`src/rtl/bip_pkg.sv`:
```
// Shared definitions for the accumulator sequencer: field widths, opcodes,
// FSM state encoding, accumulator-source codes and the decoded control bundle.
package bip_pkg;
   localparam int PC_BITS  = 11;
   localparam int OPC_BITS = 5;
   localparam int OPR_BITS = 11;
   localparam int CNT_BITS = 16;
   localparam int INS_BITS = OPC_BITS + OPR_BITS;

   localparam logic [OPC_BITS-1:0] OP_HLT  = 5'b00000;
   localparam logic [OPC_BITS-1:0] OP_STO  = 5'b00001;
   localparam logic [OPC_BITS-1:0] OP_LD   = 5'b00010;
   localparam logic [OPC_BITS-1:0] OP_LDI  = 5'b00011;
   localparam logic [OPC_BITS-1:0] OP_ADD  = 5'b00100;
   localparam logic [OPC_BITS-1:0] OP_ADDI = 5'b00101;
   localparam logic [OPC_BITS-1:0] OP_SUB  = 5'b00110;
   localparam logic [OPC_BITS-1:0] OP_SUBI = 5'b00111;

   localparam logic [1:0] ST_IDLE  = 2'd0;
   localparam logic [1:0] ST_FETCH = 2'd1;
   localparam logic [1:0] ST_EXEC  = 2'd2;
   localparam logic [1:0] ST_HALT  = 2'd3;

   localparam logic [1:0] SELA_MUX  = 2'd0;
   localparam logic [1:0] SELA_ALU  = 2'd1;
   localparam logic [1:0] SELA_HOLD = 2'd2;

   typedef struct packed {
      logic [1:0] sel_a;
      logic       sel_b;
      logic       op_sub;
      logic       wr_acc;
      logic       rd_ram;
      logic       wr_ram;
      logic       illegal;
      logic       halt;
   } ctrl_t;
endpackage

```
`src/rtl/bip_control_if.sv`:
```
// Debug requests, program-memory port and datapath controls of the sequencer.
// master = sequencer side, slave = debug unit / memory / datapath side.
interface bip_control_if;
   logic                         i_run;
   logic                         i_step;
   logic                         i_clear;
   logic [bip_pkg::PC_BITS-1:0]  o_pm_addr;
   logic                         o_pm_en;
   logic [bip_pkg::INS_BITS-1:0] i_pm_data;
   logic [bip_pkg::OPR_BITS-1:0] o_operand;
   logic [1:0]                   o_sel_A;
   logic                         o_sel_B;
   logic                         o_op_sub;
   logic                         o_wr_acc;
   logic                         o_rd_ram;
   logic                         o_wr_ram;
   logic                         o_halt;
   logic                         o_illegal;
   logic [bip_pkg::CNT_BITS-1:0] o_cycles;

   modport master (
      input  i_run, i_step, i_clear, i_pm_data,
      output o_pm_addr, o_pm_en, o_operand, o_sel_A, o_sel_B, o_op_sub,
             o_wr_acc, o_rd_ram, o_wr_ram, o_halt, o_illegal, o_cycles
   );

   modport slave (
      output i_run, i_step, i_clear, i_pm_data,
      input  o_pm_addr, o_pm_en, o_operand, o_sel_A, o_sel_B, o_op_sub,
             o_wr_acc, o_rd_ram, o_wr_ram, o_halt, o_illegal, o_cycles
   );
endinterface

```
`src/rtl/bip_decoder.sv`:
```
// Combinational opcode-to-control mapping; zero latency, no backpressure.
// With en low every strobe is 0, sel_a holds and the operand reads 0.
module bip_decoder
   import bip_pkg::*;
(
   input  logic                en,
   input  logic [INS_BITS-1:0] instr,
   output ctrl_t               ctrl,
   output logic [OPR_BITS-1:0] operand
);
   logic [OPC_BITS-1:0] opc;
   assign opc = instr[INS_BITS-1 -: OPC_BITS];

   always_comb begin
      ctrl.sel_a   = SELA_HOLD;
      ctrl.sel_b   = 1'b0;
      ctrl.op_sub  = 1'b0;
      ctrl.wr_acc  = 1'b0;
      ctrl.rd_ram  = 1'b0;
      ctrl.wr_ram  = 1'b0;
      ctrl.illegal = 1'b0;
      ctrl.halt    = 1'b0;
      operand      = '0;
      if (en) begin
         operand = instr[OPR_BITS-1:0];
         case (opc)
            OP_HLT: ctrl.halt = 1'b1;
            OP_STO: ctrl.wr_ram = 1'b1;
            OP_LD: begin
               ctrl.rd_ram = 1'b1;
               ctrl.sel_a  = SELA_MUX;
               ctrl.wr_acc = 1'b1;
            end
            OP_LDI: begin
               ctrl.sel_b  = 1'b1;
               ctrl.sel_a  = SELA_MUX;
               ctrl.wr_acc = 1'b1;
            end
            OP_ADD, OP_SUB: begin
               ctrl.rd_ram = 1'b1;
               ctrl.sel_a  = SELA_ALU;
               ctrl.wr_acc = 1'b1;
               ctrl.op_sub = (opc == OP_SUB);
            end
            OP_ADDI, OP_SUBI: begin
               ctrl.sel_b  = 1'b1;
               ctrl.sel_a  = SELA_ALU;
               ctrl.wr_acc = 1'b1;
               ctrl.op_sub = (opc == OP_SUBI);
            end
            default: ctrl.illegal = 1'b1;
         endcase
      end
   end
endmodule

```
`src/rtl/bip_control.sv`:
```
// Fetch/execute sequencer: 2 cycles per instruction (FETCH, EXEC), free-run or single-step.
// No backpressure: memory data is expected one cycle after o_pm_en; i_clear overrides run/step.
module bip_control
   import bip_pkg::*;
(
   input  logic           i_clk,
   input  logic           i_rst_n,
   bip_control_if.master  bus
);
   logic [1:0]          state;
   logic [1:0]          state_nxt;
   logic [PC_BITS-1:0]  pc;
   logic                step_mode;
   logic                halt_q;
   logic [CNT_BITS-1:0] cycles;
   logic                exec;
   logic                go;
   ctrl_t               ctrl;
   logic [OPR_BITS-1:0] operand;

   assign exec = (state == ST_EXEC);
   assign go   = bus.i_run | bus.i_step;

   bip_decoder u_dec (
      .en      (exec),
      .instr   (bus.i_pm_data),
      .ctrl    (ctrl),
      .operand (operand)
   );

   always_comb begin
      state_nxt = state;
      case (state)
         ST_IDLE:  if (go) state_nxt = ST_FETCH;
         ST_FETCH: state_nxt = ST_EXEC;
         ST_EXEC: begin
            if (ctrl.halt)                     state_nxt = ST_HALT;
            else if (!step_mode && bus.i_run)  state_nxt = ST_FETCH;
            else                               state_nxt = ST_IDLE;
         end
         ST_HALT:  state_nxt = ST_HALT;
         default:  state_nxt = ST_IDLE;
      endcase
      if (bus.i_clear) state_nxt = ST_IDLE;
   end

   always_ff @(posedge i_clk or negedge i_rst_n) begin
      if (!i_rst_n) begin
         state     <= ST_IDLE;
         pc        <= '0;
         step_mode <= 1'b0;
         halt_q    <= 1'b0;
         cycles    <= '0;
      end else begin
         state  <= state_nxt;
         halt_q <= (state_nxt == ST_HALT);
         if (bus.i_clear) begin
            pc     <= '0;
            cycles <= '0;
         end else begin
            // run beats step when both arrive together
            if (state == ST_IDLE && go)
               step_mode <= ~bus.i_run;
            if (exec && !ctrl.halt)
               pc <= pc + 1'b1;
            if ((state == ST_FETCH || exec) && cycles != {CNT_BITS{1'b1}})
               cycles <= cycles + 1'b1;
         end
      end
   end

   assign bus.o_pm_addr = pc;
   assign bus.o_pm_en   = (state == ST_FETCH);
   assign bus.o_operand = operand;
   assign bus.o_sel_A   = ctrl.sel_a;
   assign bus.o_sel_B   = ctrl.sel_b;
   assign bus.o_op_sub  = ctrl.op_sub;
   assign bus.o_wr_acc  = ctrl.wr_acc;
   assign bus.o_rd_ram  = ctrl.rd_ram;
   assign bus.o_wr_ram  = ctrl.wr_ram;
   assign bus.o_halt    = halt_q;
   assign bus.o_illegal = ctrl.illegal;
   assign bus.o_cycles  = cycles;
endmodule

```
`src/flat_wrapper.sv`:
```
// flat-port wrapper written by rule: the top's interface ports become plain ports
module bip_control_flat import bip_pkg::*;
  (i_clk, i_rst_n, bus_i_run, bus_i_step, bus_i_clear, bus_i_pm_data, bus_o_pm_addr, bus_o_pm_en, bus_o_operand, bus_o_sel_A, bus_o_sel_B, bus_o_op_sub, bus_o_wr_acc, bus_o_rd_ram, bus_o_wr_ram, bus_o_halt, bus_o_illegal, bus_o_cycles);
  bip_control_if bus_i ();
  input  logic i_clk;
  input  logic i_rst_n;
  input wire logic [$bits(bus_i.i_run)-1:0] bus_i_run;
  input wire logic [$bits(bus_i.i_step)-1:0] bus_i_step;
  input wire logic [$bits(bus_i.i_clear)-1:0] bus_i_clear;
  input wire logic [$bits(bus_i.i_pm_data)-1:0] bus_i_pm_data;
  output wire logic [$bits(bus_i.o_pm_addr)-1:0] bus_o_pm_addr;
  output wire logic [$bits(bus_i.o_pm_en)-1:0] bus_o_pm_en;
  output wire logic [$bits(bus_i.o_operand)-1:0] bus_o_operand;
  output wire logic [$bits(bus_i.o_sel_A)-1:0] bus_o_sel_A;
  output wire logic [$bits(bus_i.o_sel_B)-1:0] bus_o_sel_B;
  output wire logic [$bits(bus_i.o_op_sub)-1:0] bus_o_op_sub;
  output wire logic [$bits(bus_i.o_wr_acc)-1:0] bus_o_wr_acc;
  output wire logic [$bits(bus_i.o_rd_ram)-1:0] bus_o_rd_ram;
  output wire logic [$bits(bus_i.o_wr_ram)-1:0] bus_o_wr_ram;
  output wire logic [$bits(bus_i.o_halt)-1:0] bus_o_halt;
  output wire logic [$bits(bus_i.o_illegal)-1:0] bus_o_illegal;
  output wire logic [$bits(bus_i.o_cycles)-1:0] bus_o_cycles;
  assign bus_i.i_run = bus_i_run;
  assign bus_i.i_step = bus_i_step;
  assign bus_i.i_clear = bus_i_clear;
  assign bus_i.i_pm_data = bus_i_pm_data;
  assign bus_o_pm_addr = bus_i.o_pm_addr;
  assign bus_o_pm_en = bus_i.o_pm_en;
  assign bus_o_operand = bus_i.o_operand;
  assign bus_o_sel_A = bus_i.o_sel_A;
  assign bus_o_sel_B = bus_i.o_sel_B;
  assign bus_o_op_sub = bus_i.o_op_sub;
  assign bus_o_wr_acc = bus_i.o_wr_acc;
  assign bus_o_rd_ram = bus_i.o_rd_ram;
  assign bus_o_wr_ram = bus_i.o_wr_ram;
  assign bus_o_halt = bus_i.o_halt;
  assign bus_o_illegal = bus_i.o_illegal;
  assign bus_o_cycles = bus_i.o_cycles;
  bip_control u_core (.i_clk(i_clk), .i_rst_n(i_rst_n), .bus(bus_i));
endmodule
```
`config.mk`:
```
export PLATFORM = asap7
export DESIGN_NAME = bip_control_flat
export DESIGN_NICKNAME = d
export VERILOG_FILES = /design/src/rtl/bip_pkg.sv /design/src/rtl/bip_control_if.sv /design/src/rtl/bip_decoder.sv /design/src/rtl/bip_control.sv /design/src/flat_wrapper.sv
export SDC_FILE = /design/constraint.sdc
export NUM_CORES = 1
export LEC_CHECK = 0
export BUFFER_PORTS_ARGS = -buffer_cell BUFx2_ASAP7_75t_R
export CAP_MARGIN = 20
export CORE_ASPECT_RATIO = 1.5
export CORE_UTILIZATION = 48
export CORNER = TC
export DETAILED_ROUTE_END_ITERATION = 8
export PLACE_DENSITY_LB_ADDON = 0.1
export SKIP_LAST_GASP = 1
export SYNTH_ARGS = -nofsm -noshare
export SYNTH_HDL_FRONTEND = slang
export SYNTH_SLANG_ARGS = --single-unit
```
`constraint.sdc`:
```
# times in ps, capacitances in fF
create_clock -name i_clk -period 290 [get_ports i_clk]
set_input_delay 29 -clock i_clk [delete_from_list [all_inputs] [get_ports i_clk]]
set_output_delay 29 -clock i_clk [all_outputs]
set_load 2 [all_outputs]
```
======== After elaboration in Yosys (flattened, before gate mapping) ========
Index checks and enable logic that the tools add are counted.
cells by class
  add/subtract/negate cells ............... 2
  equal/unequal tests ..................... 12
  muxes and demuxes ....................... 19
  bitwise logic cells ..................... 3
  reductions and logical operators ........ 20
operator list
  kind                     number
  $mux W11                 3
  $mux W16                 2
  $eq A5 B3 Y1 const B     4
  $add A16 B1 Y16 const B  1
  $ne A16 B16 Y1 const B   1
  $add A11 B1 Y11 const B  1
  $eq A5 B2 Y1 const B     2
  $mux W9                  1
  $pmux W2 S4              1
  $reduce_or A8 Y1         1
  $mux W1                  7
  $eq A2 B2 Y1 const B     3
  $mux W2                  3
  $reduce_or A2 Y1         3
  $reduce_or A3 Y1         2
  $reduce_or A6 Y1         1
  $eq A5 B1 Y1 const B     1
  $logic_not A5 Y1         1
  $logic_and A1 B1 Y1      4
  $pmux W2 S2              1
  $reduce_bool A2 Y1       2
  $reduce_or A4 Y1         1
  $eq A2 B1 Y1 const B     1
  $logic_not A1 Y1         2
  other kinds (6)          7
storage, ports and cells
  flip-flop bits (word level) ............. 31
  input bits .............................. 21
  output and inout bits ................... 48
  logic and storage cells ................. 61

======== Depth between registers and ports, before layout ========
  depth after elaboration ................. 8
  mapped depth ............................ 6
  depth with buffers taken out ............ 4

======== Cells and area by module ========
A second synthesis with hierarchy kept.
unflattened totals
  cell total of the unflattened synthesis .. 198
  area, all modules ....................... 27.104 um2
modules (own cells, without submodules)
  module       times used  cells an instance  area an instance (um2)  seq. area each (um2)
  bip_control  1           171                24.611                  11.751
  bip_decoder  1           27                 2.493                   0.000

======== Least setup slack after synthesis ========
OpenSTA, ideal clock, no wires.
  path kind ............................... flip-flop to flip-flop
  from .................................... reg u_core.cycles[13] (netlist: u_core.bus.o_cycles[13])
  to ...................................... reg u_core.cycles[5] (netlist: u_core.bus.o_cycles[5])
  library setup time ...................... 19.9 ps
  arrival time ............................ 271.8 ps
  data required time ...................... 270.1 ps
  path slack .............................. -1.7 ps
  stages on the path, launching flop included .. 7
  buffers on the path ..................... 2
  period minus slack after synthesis ...... 291.7 ps
  path through ............................ DFFASRHQNx1 > OR5x1 > OR4x1 > BUFx6f > BUFx12f > NAND3x2 > AND3x2
between the ends
  cells in the longest elaborated chain, start to end .. 3
ends and longest elaborated chain
  item                          line               RTL
  start, declared               bip_control.sv:15  logic [CNT_BITS-1:0] cycles;
  start signal, assigned        bip_control.sv:67  cycles <= cycles + 1'b1;
  $ne A16 B16 Y1                bip_control.sv:66  if ((state == ST_FETCH || exec) && cycles != {CNT_BITS{1'b1}})
  $logic_and A1 B1 Y1           bip_control.sv:66
  $reduce_bool A2 Y1 (no line)  -
No other way between the ends.
A chain may end at the register's enable or synchronous reset.

======== Worst setup path in the final report ========
  from .................................... reg u_core.state[1]
  to ...................................... out bus_o_op_sub
between the ends
  cells in the longest elaborated chain, start to end .. 2
ends and longest elaborated chain
  item                    line                RTL
  start, declared         bip_control.sv:10   logic [1:0] state;
  start signal, assigned  bip_control.sv:55   state <= state_nxt;
  $eq A2 B2 Y1            bip_control.sv:21   assign exec = (state == ST_EXEC);
  $mux W9                 bip_decoder.sv:24   if (en) begin
  end, declared           flat_wrapper.sv:16  output wire logic [$bits(bus_i.o_op_sub)-1:0] bus_o_op_sub;
No other way between the ends.

==> run_results.csv <==
group,metric,value,unit
detailed_routing,drt_pass1_iterations,4,
worst_hold_path,hold_path.class,"primary input to register",
synth,syn_area,29.3,um^2
timing,hold_viol,0,
cts,insertion_delay,51,ps
setup_path,reg2regPathDepth,5,
worst_hold_path,min_from,"bus_i_clear",
cells_and_area,drive_gt1_share,39.8,%
die,fp.dieW,8.38,um
global_routing,grtUsageTotal,8.18,%
timing,maxSlewHeadroom,56.5,%
global_routing,grt_pass1_wl,1.03,mm
die,die_h,11.6,um
timing,period_needed,278,ps
cells_and_area,num_antenna_cells,0,
synth,ys_ff_latch,31,
timing,slew_violations,0,
worst_hold_path,min_path_cells,2,
synth,ys_top_cells_by_area,"DFFASRHQNx1 40%, AND3x1 7.8%, INVx1 4.9%, AO21x1 4.2%, NAND2x1 3.3%",
detailed_routing,drc,0,
die,rows,35,
cells_and_area,area_growth,33.0,%
cts,clk_path_buf_depth,2,
setup_path,cp_num_buf_inv,2,
cts,cts_buffers,5,
synth,syn_avg_cell_area,0.134,um^2
cells_and_area,fillers,395,
setup_path,max_stage_delay,72,ps
detailed_routing,wl,627,um
setup_path,timing.rr.end,"u_core.bus.o_cycles[10]",
timing,fin_skew,5.71,ps
placed_design,hpwl,493,um
setup_path,cp_common_cell,"AND2x2",
cts,clkSinkCount,31,
global_routing,grt_pass1_vias,2409,
cells_and_area,stdcell_count,402,
cts,cts_tree,"done",
die,io_pins,69,
placed_design,gp_congestion,0.537,
pwr,leakage,0.0319,uW
detailed_routing,vias,2439,
placed_design,io_buffers,68,
synth,ys_seq_area_share,40.1,%
job,maxCapViolations,0,
setup_path,cpMaxStageDelayCell,"DFFASRHQNx1",
synth,synth_top_area_share,40.1,%
cells_and_area,fin_util,65.3,%
timing,max_freq,3590,MHz
setup_path,rrSetupSlack,20,ps
cts,path_clk_slew,29,ps
setup_path,arrival,249,ps
placed_design,placed_cell_area,37.9,um^2
timing,worst_slew_pin_slew,139,ps
outcome,status,"complete, no violations",
worst_hold_path,hold_path_end,"u_core.bus.o_cycles[15]",
timing,final-setup-viol-count,0,
cells_and_area,mostFrequentLayoutCell,"BUFx2",
timing,fin_crit_sh,95.9,%
synth,ys_types,32,
pwr,pwr_density_cell,5470,mW/mm^2
timing,setup_ws,11.8,ps
synth,synth_top_area_cell,"DFFASRHQNx1",
timing,rsz0062_at_grt,"false",
setup_path,critical_path_class,"register to output pin",
cts,cts_max_level,2,
setup_path,crit_path_cell_trace,"INVx2 > AND2x2 > AND3x1 > AND2x2 > BUFx2",
setup_path,crit_fanout,8,
synth,ys_warn_count,1,
placed_design,placed_cells,390,
cells_and_area,final_cell_mix,"77 x BUFx2, 32 x INVx1, 31 x DFFASRHQNx1, 31 x TIEHIx1, 26 x AND3x1",
die,coreArea,59.7,um^2
detailed_routing,postRouteAntennaNets,0,
detailed_routing,wl_per_cell,1.56,um
detailed_routing,drtIter0Drc,27,
die,initial_core_util,49.1,%
detailed_routing,viasPerCell,6.07,
cells_and_area,fin_area,39.0,um^2
synth,synthCells,219,
global_routing,overflow,0,
cts,clockRootBuffer,"BUFx2",
die,die_area,97.0,um^2
cells_and_area,final_nets,352,
pwr,ir_worst_vdd,0.00196,V
setup_path,timing.rr.start,"u_core.state[1]",
placed_design,pre_cts_ws,31.8,ps
setup_path,required,261,ps
setup_path,setup.worst_path.start_class,"register",
setup_path,end_kind,"output pin",
setup_path,critical_path.top_delay_family,"simple AND/OR/NAND/NOR gates",
global_routing,grt_max_degree,32,
==> report_power, final <==
| part | total, uW | switching [uW] | internal [uW] | leakage, uW |
|---|---|---|---|---|
| clock network | 80.6 | 42.0 | 38.6 | 0.000784 |
| logic | 53.3 | 30.5 | 22.8 | 0.0267 |
| registers | 79.5 | 3.08 | 76.4 | 0.00445 |
==> state kept, by name, summed over array words and instances, names as in the netlist <==
register / cells
u_core.bus.o_cycles: 16
u_core.bus.o_pm_addr: 11
u_core.state: 2
u_core.bus.o_halt: 1
u_core.step_mode: 1
==> how the worst max path moves through the flow <==
stage | from | cells after the start | end | slack [ps]
finish | u_core.state[1] | 5 | bus_o_op_sub | 12
global route | u_core.state[1] | 5 | bus_o_op_sub | 2
CTS | u_core.state[1] | 5 | bus_o_op_sub | -4
detailed placement | u_core.bus.o_cycles[5] | 5 | u_core.bus.o_cycles[5] | 32
global placement | u_core.bus.o_cycles[15] | 5 | u_core.bus.o_cycles[5] | 35
floorplan | u_core.bus.o_cycles[11] | 6 | u_core.bus.o_cycles[5] | 2
==> cells in the mapped netlist <==
master / count
INVx1: 33
AO31x2: 1
OR4x1: 7
OR2x2: 2
AOI211x1: 1
BUFx2: 11
AOI22x1: 1
AND4x1: 5
NAND3x2: 1
AOI21x1: 3
NAND2x2: 1
AND5x1: 5
OA21x2: 7
AND3x1: 26
XOR2x2: 1
OR5x1: 4
BUFx6f: 1
XNOR2x2: 4
AND3x2: 4
OR3x1: 5
AND2x2: 8
DFFASRHQNx1: 31
NAND2x1: 11
AO21x1: 14
NOR2x1: 11
AOI221x1: 1
BUFx12f: 1
OA211x2: 6
NOR3x1: 4
NAND3x1: 3
OAI21x1: 5
TIEHIx1: 1
==> logic make-up after synthesis <==
| group | after synthesis | share of synthesized area (%) |
|---|---|---|
| AOI/OAI and AO/OA | 39 | 14.8 |
| xor gates and xnor gates | 5 | 2.73 |
| buffers and inverters | 46 | 9.05 |
| DFF | 31 | 40.1 |
| other | 1 | 0.149 |
| and+or+nand+nor | 97 | 33.3 |
==> worst reg2reg max path, delay by kind of cell, from the launching register on <==
kind            cells  stage delay (ps)
buf+inv             1               29
simple gates        2               90
xor+xnor            1               45
compound gates      1               21
flops               1               72
==> metrics by stage <==
step | hold WS (ps) | setup TNS [ps] | power (uW)
6_report | 3.13 | 0 | 213
5_1_grt | 1.55 | 0 | 221
3_3_place_gp | 46.4 | 0 | 133
2_1_floorplan | 7.84 | 0 | 117
3_5_place_dp | 46.6 | 0 | 133
4_1_cts | 2.11 | -4.26 | 213
==> routing by layer <==
metal  vias up  global-route usage (%)  wire length, um
M5           0                    3.06               45
M7           -                       0                0
M2        1312                    15.2              191
M6           0                       0                0
M1         945                       -                -
M3         122                    18.7              348
M4          60                    2.63               40
==> what timing repair did <==
item / CTS / global route
setup endpoints to repair: 18 / 3
hold endpoints to repair: 21 / 0
hold buffers: 2 / 0
setup buffers: 1 / 1
resized for setup: 2 / 2
==> cell type report <==
cell class              count  area (um^2)  share of cell area, %
multi-input cells         141         14.9                   38.2
flip-flops and latches     31         11.8                   30.1
repair buffers             88         6.79                   17.4
well taps                  70         2.04                   5.23
inverters                  33         1.46                   3.74
tie cells                  31         1.36                   3.48
clock buffers               8        0.714                   1.83
No activity file was read; power rests on OpenSTA's default activity.
